===== config.mk =====
export PLATFORM = ihp-sg13g2
export DESIGN_NAME = multicycle_control_flat
export DESIGN_NICKNAME = d
export VERILOG_FILES = /design/src/rtl/multicycle_control_if.sv /design/src/rtl/multicycle_control.sv /design/src/flat_wrapper.sv
export SDC_FILE = /design/constraint.sdc
export NUM_CORES = 1
export LEC_CHECK = 0
export BUFFER_PORTS_ARGS = -buffer_cell sg13g2_buf_4
export CORE_MARGIN = 20
export CORE_UTILIZATION = 35
export DETAILED_ROUTE_END_ITERATION = 10
export HOLD_SLACK_MARGIN = 0.08
export REMOVE_ABC_BUFFERS = 1
export SYNTH_ARGS = -nofsm -noshare
export SYNTH_HDL_FRONTEND = slang
export SYNTH_SLANG_ARGS = --single-unit

===== constraint.sdc =====
create_clock -name clk -period 1.2 [get_ports clk]
set_clock_uncertainty 0.1 [all_clocks]
set_input_delay 0.12 -clock clk [delete_from_list [all_inputs] [get_ports clk]]
set_output_delay 0.12 -clock clk [all_outputs]
set_load 0.02 [all_outputs]

===== src/rtl/multicycle_control_if.sv =====
// Control/status bundle between the multicycle controller and its datapath.
// The controller side is the master: it consumes the decoded instruction
// fields, the ALU zero flag and the memory handshake, and drives every
// enable and mux select.
interface multicycle_control_if;
    logic [10:0] instruction;
    logic        zero;
    logic        mem_ready;
    logic        PCWrite;
    logic        AdrSrc;
    logic        MemRead;
    logic        MemWrite;
    logic        IRWrite;
    logic        RegWrite;
    logic [1:0]  ResultSrc;
    logic [1:0]  ALUSrcA;
    logic [1:0]  ALUSrcB;
    logic [3:0]  ALUOp;
    logic        Branch;
    logic        illegal;
    logic        error;
    logic [3:0]  state_dbg;

    modport master (
        input  instruction, zero, mem_ready,
        output PCWrite, AdrSrc, MemRead, MemWrite, IRWrite, RegWrite,
        output ResultSrc, ALUSrcA, ALUSrcB, ALUOp, Branch,
        output illegal, error, state_dbg
    );

    modport slave (
        output instruction, zero, mem_ready,
        input  PCWrite, AdrSrc, MemRead, MemWrite, IRWrite, RegWrite,
        input  ResultSrc, ALUSrcA, ALUSrcB, ALUOp, Branch,
        input  illegal, error, state_dbg
    );
endinterface


===== src/rtl/multicycle_control.sv =====
// Moore-style sequencer for the multicycle RV32I datapath. Walks each
// instruction through fetch/decode/execute/writeback, stalls on memory
// wait states, drops into a sticky ERROR state if memory never answers,
// and flags opcodes it does not implement.
module multicycle_control #(
    parameter int TIMEOUT = 15,
    parameter int CW      = 4
) (
    input  logic                 clk,
    input  logic                 rst,
    multicycle_control_if.master bus
);
    typedef enum logic [3:0] {
        S_FETCH    = 4'd0,
        S_DECODE   = 4'd1,
        S_MEMADR   = 4'd2,
        S_MEMREAD  = 4'd3,
        S_MEMWB    = 4'd4,
        S_MEMWRITE = 4'd5,
        S_EXECR    = 4'd6,
        S_ALUWB    = 4'd7,
        S_EXECI    = 4'd8,
        S_JAL      = 4'd9,
        S_BRANCH   = 4'd10,
        S_ERROR    = 4'd15
    } state_t;

    localparam logic [6:0] OP_LOAD   = 7'b0000011;
    localparam logic [6:0] OP_STORE  = 7'b0100011;
    localparam logic [6:0] OP_RTYPE  = 7'b0110011;
    localparam logic [6:0] OP_ITYPE  = 7'b0010011;
    localparam logic [6:0] OP_JAL    = 7'b1101111;
    localparam logic [6:0] OP_BRANCH = 7'b1100011;

    localparam logic [3:0] ALU_ADD = 4'b0000;
    localparam logic [3:0] ALU_SUB = 4'b0001;

    state_t          state_q, state_d;
    logic [CW-1:0]   cnt_q, cnt_d;

    logic [6:0]      opcode;
    logic [2:0]      funct3;
    logic            funct7b5;
    logic            waiting;

    logic            pcwrite_c, adrsrc_c, memread_c, memwrite_c;
    logic            irwrite_c, regwrite_c, branch_c, illegal_c;
    logic [1:0]      result_c, srca_c, srcb_c;
    logic [3:0]      aluop_c;

    assign opcode   = bus.instruction[6:0];
    assign funct3   = bus.instruction[9:7];
    assign funct7b5 = bus.instruction[10];

    // The watchdog only runs in the states that stall on mem_ready.
    assign waiting = (state_q == S_FETCH) || (state_q == S_MEMREAD) ||
                     (state_q == S_MEMWRITE);

    // funct3 -> ALU operation; the funct7 bit only selects SUB for
    // register-register ops, but always selects SRA on right shifts.
    function automatic logic [3:0] alu_decode(input logic [2:0] f3,
                                              input logic       f7b5,
                                              input logic       is_reg);
        logic [3:0] op;
        case (f3)
            3'b000:  op = (is_reg && f7b5) ? ALU_SUB : ALU_ADD;
            3'b111:  op = 4'b0010;
            3'b110:  op = 4'b0011;
            3'b100:  op = 4'b0100;
            3'b010:  op = 4'b0101;
            3'b001:  op = 4'b0110;
            3'b101:  op = f7b5 ? 4'b1000 : 4'b0111;
            default: op = ALU_ADD;
        endcase
        return op;
    endfunction

    // State and watchdog registers.
    always_ff @(posedge clk or posedge rst) begin
        if (rst) begin
            state_q <= S_FETCH;
            cnt_q   <= '0;
        end else begin
            state_q <= state_d;
            cnt_q   <= cnt_d;
        end
    end

    // Next-state, watchdog and per-state control outputs.
    always_comb begin
        state_d    = state_q;
        cnt_d      = '0;
        pcwrite_c  = 1'b0;
        adrsrc_c   = 1'b0;
        memread_c  = 1'b0;
        memwrite_c = 1'b0;
        irwrite_c  = 1'b0;
        regwrite_c = 1'b0;
        branch_c   = 1'b0;
        illegal_c  = 1'b0;
        result_c   = 2'b00;
        srca_c     = 2'b00;
        srcb_c     = 2'b00;
        aluop_c    = ALU_ADD;

        case (state_q)
            S_FETCH: begin
                memread_c = 1'b1;
                srcb_c    = 2'b10;
                result_c  = 2'b10;
                irwrite_c = bus.mem_ready;
                pcwrite_c = bus.mem_ready;
                if (bus.mem_ready) state_d = S_DECODE;
            end
            S_DECODE: begin
                srca_c = 2'b01;
                srcb_c = 2'b01;
                case (opcode)
                    OP_LOAD, OP_STORE: state_d = S_MEMADR;
                    OP_RTYPE:          state_d = S_EXECR;
                    OP_ITYPE:          state_d = S_EXECI;
                    OP_JAL:            state_d = S_JAL;
                    OP_BRANCH:         state_d = S_BRANCH;
                    default: begin
                        illegal_c = 1'b1;
                        state_d   = S_FETCH;
                    end
                endcase
            end
            S_MEMADR: begin
                srca_c  = 2'b10;
                srcb_c  = 2'b01;
                state_d = (opcode == OP_LOAD) ? S_MEMREAD : S_MEMWRITE;
            end
            S_MEMREAD: begin
                adrsrc_c  = 1'b1;
                memread_c = 1'b1;
                if (bus.mem_ready) state_d = S_MEMWB;
            end
            S_MEMWB: begin
                result_c   = 2'b01;
                regwrite_c = 1'b1;
                state_d    = S_FETCH;
            end
            S_MEMWRITE: begin
                adrsrc_c   = 1'b1;
                memwrite_c = 1'b1;
                if (bus.mem_ready) state_d = S_FETCH;
            end
            S_EXECR: begin
                srca_c  = 2'b10;
                srcb_c  = 2'b00;
                aluop_c = alu_decode(funct3, funct7b5, 1'b1);
                state_d = S_ALUWB;
            end
            S_EXECI: begin
                srca_c  = 2'b10;
                srcb_c  = 2'b01;
                aluop_c = alu_decode(funct3, funct7b5, 1'b0);
                state_d = S_ALUWB;
            end
            S_ALUWB: begin
                regwrite_c = 1'b1;
                state_d    = S_FETCH;
            end
            S_JAL: begin
                srca_c    = 2'b01;
                srcb_c    = 2'b10;
                pcwrite_c = 1'b1;
                state_d   = S_ALUWB;
            end
            S_BRANCH: begin
                srca_c    = 2'b10;
                srcb_c    = 2'b00;
                aluop_c   = ALU_SUB;
                branch_c  = 1'b1;
                pcwrite_c = bus.zero ^ funct3[0];
                state_d   = S_FETCH;
            end
            S_ERROR: state_d = S_ERROR;
            default: state_d = S_FETCH;
        endcase

        // Count stalled cycles; the TIMEOUT-th stalled cycle is the last one
        // allowed, so a ready on that cycle still completes normally.
        if (waiting && !bus.mem_ready) begin
            if (cnt_q == CW'(TIMEOUT - 1)) begin
                state_d = S_ERROR;
            end else begin
                cnt_d = cnt_q + 1'b1;
            end
        end
    end

    // Strobes are gated by rst so an in-flight access dies the moment reset
    // arrives rather than at the next edge.
    assign bus.PCWrite   = pcwrite_c  & ~rst;
    assign bus.MemRead   = memread_c  & ~rst;
    assign bus.MemWrite  = memwrite_c & ~rst;
    assign bus.IRWrite   = irwrite_c  & ~rst;
    assign bus.RegWrite  = regwrite_c & ~rst;
    assign bus.illegal   = illegal_c  & ~rst;
    assign bus.AdrSrc    = adrsrc_c;
    assign bus.ResultSrc = result_c;
    assign bus.ALUSrcA   = srca_c;
    assign bus.ALUSrcB   = srcb_c;
    assign bus.ALUOp     = aluop_c;
    assign bus.Branch    = branch_c;
    assign bus.error     = (state_q == S_ERROR);
    assign bus.state_dbg = state_q;
endmodule


===== src/flat_wrapper.sv =====
// flat-port wrapper written by rule: the top's interface ports become plain ports
module multicycle_control_flat 
#(
    parameter int TIMEOUT = 15,
    parameter int CW      = 4
)
  (clk, rst, bus_instruction, bus_zero, bus_mem_ready, bus_PCWrite, bus_AdrSrc, bus_MemRead, bus_MemWrite, bus_IRWrite, bus_RegWrite, bus_ResultSrc, bus_ALUSrcA, bus_ALUSrcB, bus_ALUOp, bus_Branch, bus_illegal, bus_error, bus_state_dbg);
  multicycle_control_if bus_i ();
  input  logic clk;
  input  logic rst;
  input wire logic [$bits(bus_i.instruction)-1:0] bus_instruction;
  input wire logic [$bits(bus_i.zero)-1:0] bus_zero;
  input wire logic [$bits(bus_i.mem_ready)-1:0] bus_mem_ready;
  output wire logic [$bits(bus_i.PCWrite)-1:0] bus_PCWrite;
  output wire logic [$bits(bus_i.AdrSrc)-1:0] bus_AdrSrc;
  output wire logic [$bits(bus_i.MemRead)-1:0] bus_MemRead;
  output wire logic [$bits(bus_i.MemWrite)-1:0] bus_MemWrite;
  output wire logic [$bits(bus_i.IRWrite)-1:0] bus_IRWrite;
  output wire logic [$bits(bus_i.RegWrite)-1:0] bus_RegWrite;
  output wire logic [$bits(bus_i.ResultSrc)-1:0] bus_ResultSrc;
  output wire logic [$bits(bus_i.ALUSrcA)-1:0] bus_ALUSrcA;
  output wire logic [$bits(bus_i.ALUSrcB)-1:0] bus_ALUSrcB;
  output wire logic [$bits(bus_i.ALUOp)-1:0] bus_ALUOp;
  output wire logic [$bits(bus_i.Branch)-1:0] bus_Branch;
  output wire logic [$bits(bus_i.illegal)-1:0] bus_illegal;
  output wire logic [$bits(bus_i.error)-1:0] bus_error;
  output wire logic [$bits(bus_i.state_dbg)-1:0] bus_state_dbg;
  assign bus_i.instruction = bus_instruction;
  assign bus_i.zero = bus_zero;
  assign bus_i.mem_ready = bus_mem_ready;
  assign bus_PCWrite = bus_i.PCWrite;
  assign bus_AdrSrc = bus_i.AdrSrc;
  assign bus_MemRead = bus_i.MemRead;
  assign bus_MemWrite = bus_i.MemWrite;
  assign bus_IRWrite = bus_i.IRWrite;
  assign bus_RegWrite = bus_i.RegWrite;
  assign bus_ResultSrc = bus_i.ResultSrc;
  assign bus_ALUSrcA = bus_i.ALUSrcA;
  assign bus_ALUSrcB = bus_i.ALUSrcB;
  assign bus_ALUOp = bus_i.ALUOp;
  assign bus_Branch = bus_i.Branch;
  assign bus_illegal = bus_i.illegal;
  assign bus_error = bus_i.error;
  assign bus_state_dbg = bus_i.state_dbg;
  multicycle_control #(.TIMEOUT(TIMEOUT), .CW(CW)) u_core (.clk(clk), .rst(rst), .bus(bus_i));
endmodule

== After elaboration in Yosys (flattened, before gate mapping) ==
Cells that the tools add are included.

* Word-level logic and storage cells: 78
* Flip-flop bits (word level): 8
* Output and inout bits: 23

* Muxes and demuxes: 27
* Bitwise operators: 8
* Eq/ne operators: 24
* Reduce and logical (&&, ||, !) cells: 16
* Add/sub/neg operators: 1

{| class="wikitable"
|+ Operator list
! cell !! count
|-
| one-hot mux 4 bit (7 select lines) || 2
|-
| 2-to-1 mux 4 bit || 8
|-
| one-hot mux 4 bit (6 select lines) || 1
|-
| == test 4 bit (second input constant) || 5
|-
| one-hot mux 4 bit (5 select lines) || 1
|-
| == test 4 x 3 -> 1 bit (second input constant) || 4
|-
| == test 7 x 6 -> 1 bit (second input constant) || 2
|-
| == test 7 bit (second input constant) || 2
|-
| == test 3 bit (second input constant) || 4
|-
| one-hot mux 2 bit (2 select lines) || 3
|-
| one-hot mux 4 bit (3 select lines) || 1
|-
| OR reduction 2 bit || 6
|-
| 2-to-1 mux 1 bit || 9
|-
| == test 4 x 2 -> 1 bit (second input constant) || 2
|-
| == test 7 x 2 -> 1 bit (second input constant) || 1
|-
| == test 7 x 5 -> 1 bit (second input constant) || 1
|-
| AND 1 bit || 6
|-
| OR reduction 3 bit || 2
|-
| OR reduction 6 bit || 1
|-
| adder 4 x 1 -> 4 bit (second input constant) || 1
|-
| == test 4 x 1 -> 1 bit (second input constant) || 1
|-
| zero test 4 bit || 1
|-
| OR reduction 4 bit || 1
|-
| == test 3 x 1 -> 1 bit (second input constant) || 1
|-
| 9 further kinds || 10
|}

== Longest topological paths before layout ==
Gate-level depths: netlist (run 1).

* Word-level depth: 6
* Depth in mapped cells: 5

== Worst setup path after synthesis (run 1) ==
OpenSTA, ideal clock, no wires.

* Path type: register to register
* From: register u_core.state_q[1] (netlist: u_core.bus.state_dbg[1])
* To: register u_core.state_q[2] (netlist: u_core.bus.state_dbg[2])
* Required time: 0.978 ns
* Clock period less this slack: 1.190 ns
* Cell stages (with the launch flop): 6
* Setup slack: 0.010 ns
* Data arrival time: 0.968 ns
* Cells stage by stage: dfrbpq_1 buf_4 inv_1 nor3_1 a221oi_1 nand4_1

* Elaborated cells on any way between the ends: 16
* Those cells by class: 8 x eq/ne; 3 x mux; 5 x reduce/logical

{| class="wikitable"
|+ RTL lines
! what !! line !! source
|-
| from (decl) || multicycle_control.sv:38 || <nowiki>state_t state_q, state_d;</nowiki>
|-
| from (signal assigned) || multicycle_control.sv:84 || <nowiki>state_q <= state_d;</nowiki>
|-
| == test 4 bit * || -- ||
|-
| named net bus_error || flat_wrapper.sv:26 || <nowiki>output wire logic [$bits(bus_i.error)-1:0] bus_error;</nowiki>
|-
| one-hot mux 4 bit (7 select lines) * || multicycle_control.sv:106 || <nowiki>case (state_q)</nowiki>
|-
| 2-to-1 mux 4 bit || multicycle_control.sv:187 || <nowiki>if (cnt_q == CW'(TIMEOUT - 1)) begin</nowiki>
|-
| 2-to-1 mux 4 bit * || multicycle_control.sv:186 || <nowiki>if (waiting && !bus.mem_ready) begin</nowiki>
|-
| named net u_core.state_d[2] || multicycle_control.sv:38 ||
|}

Mark *: on every way through the listed nets, which the timed path passes. The rest lies on a longest branch.

== Final worst setup path (run 1) ==
* From: register u_core.state_q[2] (netlist: u_core.bus.state_dbg[2])
* To: output port bus_ALUOp[3]

* Word-level cells in the longest chain between the ends: 2
* Elaborated cells on any way between the ends: 4
* Those cells by class: 3 x eq/ne; 1 x mux

{| class="wikitable"
|+ Ends and longest elaborated chain
! what !! line !! source
|-
| == test 4 bit or == test 4 x 3 -> 1 bit (tied branches) || multicycle_control.sv:106 ||
|-
| one-hot mux 4 bit (3 select lines) * || multicycle_control.sv:106 ||
|-
| to (decl) || flat_wrapper.sv:23 || <nowiki>output wire logic [$bits(bus_i.ALUOp)-1:0] bus_ALUOp;</nowiki>
|}

Mark *: on every way between the ends. The rest lies on a longest branch, timed or not.

==> impl_metrics.ini, run 1 <==
[floorplanning]
dieArea_um2 = 12400
initial_core_util = 0.369
num_rows = 18
coreArea_um2 = 4830
ios = 38
fp.dieH_um = 111
taps = 0
die_w_um = 111

[finish]
final_cell_mix = 41 x buf_4, 37 x buf_1, 12 x nand2_1, 12 x a21oi_1, 11 x nor2_1
drive_gt1_frac = 0.326
postLayoutCoreUtil = 0.559
diodes = 0
nNetsFinal = 241
area_growth_pct = 51.4
layout_commonest_cell = buf_4

[power]
leakagePower_nw = 150
power_mw = 0.976
clockPowerShare = 0.154
p_int_mw = 0.677
power.switching_mw = 0.299
combPwrFrac = 0.421
swShare = 0.306
p_seq_frac = 0.424
peakVddDrop_mv = 2.92
power_density_nw_per_um2 = 361

[detailed_routing]
drtPass1Iterations = 4
vias = 1319
metal4_length_um = 261
avgViaCountPerCell = 5.89
wl_um = 5320
wirelength_metal2_um = 2980
wl_metal3_um = 2080
wl_per_cell_um = 23.7
drc = 0
first_iter_violations = 125
postRouteAntennaNets = 0

[critical_path]
critical_path.cell_chain = nor2b_2, a22oi_1, or2_1, nor4_2, buf_4
slowest_delay_ns = 0.22
path_max_fanout = 6
critPathTopFamily = simple AND/OR/NAND/NOR gates
path_class = reg -> out
worstPathRequired_ns = 0.98
crit_arrival_ns = 1.04
critPathBufInv = 1
startpoint_type = flop
endpoint_kind = primary output
cp_slowest_cell = dfrbpq_2

[run_status]
status = finished, violations left
violations = setup timing

[sta]
drv_fanout = 0
fmax_mhz = 794
finalSetupViolations = 6
finalMaxSlewViolations = 0
hold_viol_final = 0
rsz0062_at_grt = yes
worst_pin_slew_ns = 0.248
period_minus_slack_ns = 1.26
relSlewSlack = 0.901
setup_slack_ns = -0.0591
fin_crit_sh = 1.05

[global_routing]
grtUsageTotal = 0.0572
grt_max_degree = 9
grt_antenna_before_repair = 0
grt_pass1_wl_um = 8130
grt_pass1_vias = 1300
gr-total-overflow = 0

[logic_synthesis]
ys_seq_area_frac = 0.220
syn_area_um2 = 1790
synth_seq_cells = 8
synth_top_area_frac = 0.220
synth_area_leaders = dfrbpq_1 22%, a21oi_1 6.6%, nor4_1 6.1%, nor2_1 5.7%, nand2_1 5.3%
synth.distinct_cells = 29
synth_cells = 146
yosysWarnings = 1
synth_ff_type = dfrbpq_1
synth_top_cell_by_area = dfrbpq_1
avgSynthCellArea_um2 = 12.2

[clock_tree]
cts_root_buf = buf_4
cts.path.max_buffers = 2
clkTransAtPathRegs_ns = 0.04
cts_htree_levels = 1
clk_latency_ns = 0.16
cts_tree = built
holdBufCountCts = 0
cts.sinks = 8
cts_buffers = 3

[placed_design]
dp_slack_ns = 0.0164
hpwl_um = 4090
io_buffers = 37
gp_congestion = 0.541

[flow_run]
maxCapViolCount = 0

[min_path]
holdCritPathClass = in -> reg
-- stage by stage --
| stage | cells | area, um2 | hold slack, ns | TNS, ns |
|---|---|---|---|---|
| 2_1_floorplan | 139 | 1670 | 0.172 | -0.0536 |
| 3_3_place_gp | 201 | 2390 | 0.239 | 0 |
| 3_5_place_dp | 201 | 2390 | 0.254 | 0 |
| 4_1_cts | 217 | 2590 | 0.135 | -0.0642 |
| 5_1_grt | 224 | 2700 | 0.191 | -1.13 |
| 6_report | 224 | 2700 | 0.168 | -0.159 |
-- worst register-to-register path, delay by kind of cell (launching register included) --
family	cells	stage delay [ns]
XOR/XNOR	1	0.14
buffers and inverters	3	0.29
flip-flops	1	0.23
multiplexers	1	0.13
AND/OR/NAND/NOR	2	0.18
-- worst paths after layout --
path                       slack [ns]  cells after the start                    start                 endpoint
min in group asynchronous        0.36                      3                      rst  u_core.bus.state_dbg[2]
hold / removal                   0.17                      4       bus_instruction[5]  u_core.bus.state_dbg[3]
setup / recovery                -0.06                      5  u_core.bus.state_dbg[2]             bus_ALUOp[3]
hold reg to reg                  0.27                      2          u_core.cnt_q[1]          u_core.cnt_q[1]
setup reg to reg                    0                      7  u_core.bus.state_dbg[1]          u_core.cnt_q[0]
max in group asynchronous        0.62                      3                      rst          u_core.cnt_q[2]
-- cell type report --
type                    count  area [um2]
fillers                   290        2130
multi-input cells         121        1290
repair buffers             82         898
flip-flops and latches      8         399
inverters                  10        68.9
clock buffers               3        43.5
-- cell usage after synthesis (all sizes together) (5+ instances only) --
master / n
nand2b: 6
nor2b: 7
a221oi: 5
a21oi: 13
buf: 7
o21ai: 6
inv: 10
nand3: 5
nand3b: 5
nand2: 13
nor2: 15
nor3: 8
and2: 6
dfrbpq: 8
nor4: 12
-- repair_timing --
item,CTS,global route
setup buffers,13,9
pin swaps,9,8
gates resized for setup,13,12
endpoints found under the hold margin,0,0
endpoints found under the setup margin,14,16
-- power by group through the flow --
stage,Sequential (mW),Clock [mW],Combinational [mW]
final,0.414,0.151,0.411
after detailed placement,0.415,0,0.369
after global routing,0.416,0.164,0.449
after floorplan,0.428,0,0.168
after global placement,0.415,0,0.362
after CTS,0.414,0.152,0.393
-- logic make-up after synthesis --
group	Yosys count	synth area share
and+or+nand+nor	87	0.464
AOI/OAI and AO/OA	29	0.169
buffers and inverters	17	0.105
DFF	8	0.220
xor gates and xnor gates	4	0.0325
muxes	1	0.0102
-- layer usage --
metal   GRT usage  share of wire
Metal5          0              0
Metal4          0          0.049
Metal3     0.0809           0.39
Metal2      0.159           0.56
-- flip-flops by register name (all words and copies together) (netlist names) --
| signal | flops |
|---|---|
| u_core.bus.state_dbg | 4 |
| u_core.cnt_q | 4 |
No activity file was read; power rests on OpenSTA's default activity.
==> run 2, diff against run 1 <==
--- a/config.mk
+++ b/config.mk
@@ -5,6 +5,7 @@
 export SDC_FILE = /design/constraint.sdc
 export NUM_CORES = 1
 export LEC_CHECK = 0
+export ABC_AREA = 1
 export BUFFER_PORTS_ARGS = -buffer_cell sg13g2_buf_4
 export CORE_MARGIN = 20
 export CORE_UTILIZATION = 35
==> impl_metrics.ini, run 2 <==
[placed_design]
dp.cells = 183
io_buffers = 37
dp_slack_ns = 0.119
hpwl_um = 3270
placed_area_um2 = 2060
gp_congestion = 0.505

[floorplanning]
taps = 0
num_rows = 16
ios = 38
coreArea_um2 = 3950
dieArea_um2 = 11100
die_w_um = 106
fp.dieH_um = 106
initial_core_util = 0.381

[critical_path]
crit_path_frequent_cell = nor2_2
r2r-start = u_core.bus.state_dbg[2]
worstPathRequired_ns = 0.98
rrSetupSlack_ns = 0.09
crit_arrival_ns = 0.95
cp-startpoint = u_core.bus.state_dbg[2]
critical_path.cell_chain = buf_1, nand2_2, nor2_2, nor2_2, nor4_2, buf_4
endpoint_kind = primary output
reg2regPathDepth = 10
slowest_delay_ns = 0.25
startpoint_type = flop
r2r-end = u_core.bus.state_dbg[0]
path_class = reg -> out
cp_slowest_cell = dfrbpq_2
path_max_fanout = 8
critPathTopFamily = simple AND/OR/NAND/NOR gates
critPathBufInv = 2

[min_path]
holdCritPathClass = reg -> reg
min-delay-start = u_core.cnt_q[0]
hold_end = u_core.cnt_q[0]
whs_path_depth = 1

[clock_tree]
cts_htree_levels = 1
cts_tree = built
clk_latency_ns = 0.15
cts_root_buf = buf_2
clkTransAtPathRegs_ns = 0.04
cts.sinks = 8
cts.path.max_buffers = 2
cts_buffers = 3
holdBufCountCts = 0

[detailed_routing]
vias = 988
postRouteAntennaNets = 0
drtPass1Iterations = 4
first_iter_violations = 30
wl_per_cell_um = 19.6
wl_um = 3850
drc = 0
avgViaCountPerCell = 5.04

[sta]
relSlewSlack = 0.908
drv_fanout = 0
hold_viol_final = 0
finalSetupViolations = 0
setup_slack_ns = 0.0266
period_minus_slack_ns = 1.17
worst_pin_slew_ns = 0.231
rsz0062_at_grt = yes
fmax_mhz = 852
hold_ws_ns = 0.189
finalMaxSlewViolations = 0
fin_crit_sh = 0.978

[logic_synthesis]
synth_ff_type = dfrbpq_1
ys_seq_area_frac = 0.261
synth.most_common_cell = nand2_1
synth_seq_cells = 8
syn_area_um2 = 1500
synth_cells = 144
synth.distinct_cells = 22
synth_top_cell_by_area = dfrbpq_1
synth.top_cells.by_count = 26 x nand2_1, 25 x nor2_1, 23 x inv_1
synth_top_area_frac = 0.261
synth_area_leaders = dfrbpq_1 26%, nand2_1 13%, nor2_1 12%, inv_1 8.3%, nand3_1 7.8%
avgSynthCellArea_um2 = 10.4
yosysWarnings = 1

[finish]
diodes = 0
final_cells = 196
layout_commonest_cell = buf_4
nNetsFinal = 213
final_cell_mix = 36 x buf_4, 23 x nand2_1, 23 x inv_1, 23 x nor2_1, 13 x nand3_1
final_area_um2 = 2220
regArea_um2 = 399
drive_gt1_frac = 0.383
fill_cells = 261
area_growth_pct = 47.3
multiInputGateArea_um2 = 967

[global_routing]
grt_antenna_before_repair = 0
grt_max_degree = 9
gr-total-overflow = 0
grt_pass1_wl_um = 5920
grt_pass1_vias = 977
grtUsageTotal = 0.0474

[flow_run]
maxCapViolCount = 0

[power]
peakVddDrop_mv = 4.30
leakagePower_nw = 118
power_density_nw_per_um2 = 377

[run_status]
status = finished, final reports clean
==> run 2: cell type report <==
class,instances,area share
clock buffer,3,0.0123
inverter,29,0.0844
multi-input combinational,107,0.437
timing repair buffer,49,0.287
sequential,8,0.180
==> run 2: what timing repair did <==
| action | 4_1_cts | 5_1_grt |
|---|---|---|
| setup endpoints to repair | 6 | 7 |
| pin swaps | 1 | 7 |
| setup buffers | 0 | 10 |
| resized for setup | 4 | 10 |
==> run 2: power by group <==
group	total [mW]	internal [mW]	switching (mW)
Clock	0.102	0.0493	0.0530
Combinational	0.316	0.147	0.169
Sequential	0.416	0.394	0.0223
==> run 2: kinds of logic after synthesis <==
group	after synthesis	share of synthesized area
and+or+nand+nor	95	0.536
xor gates and xnor gates	2	0.0193
DFF	8	0.261
AOI/OAI and AO/OA	10	0.0603
buffers and inverters	29	0.124
==> run 2: how the worst max path moves through the flow <==
stage | endpoint | cells after the start
CTS | bus_illegal | 6
floorplan | bus_PCWrite | 6
finish | bus_ALUOp[3] | 6
global route | bus_ALUOp[3] | 6
global placement | bus_illegal | 6
detailed placement | bus_illegal | 6
==> run 2: worst register-to-register path, stage delays in order, from the launching register on <==
cell and delay, ns:
dfrbpq_2 0.24, nor2_2 0.10, inv_2 0.07, nor2_2 0.09
nand2_2 0.09, buf_1 0.08, buf_1 0.06, buf_1 0.06
nand3_1 0.04, nor2_1 0.04, nand2_1 0.03
==> run 2: routing by layer <==
layer   track usage  wire, um  vias up
Metal5            0         0        -
Metal4            0        26        0
Metal3       0.0678      1540        8
Metal2        0.130      2280      425
Metal1            -         -      555
==> run 2: metrics by stage <==
stage | setup TNS [ns] | utilization | power [mW]
floorplan | 0 | - | 0.569
global placement | 0 | 0.521 | 0.709
detailed placement | 0 | 0.521 | 0.711
CTS | 0 | 0.529 | 0.816
global route | -0.133 | 0.561 | 0.876
finish | 0 | 0.561 | 0.835
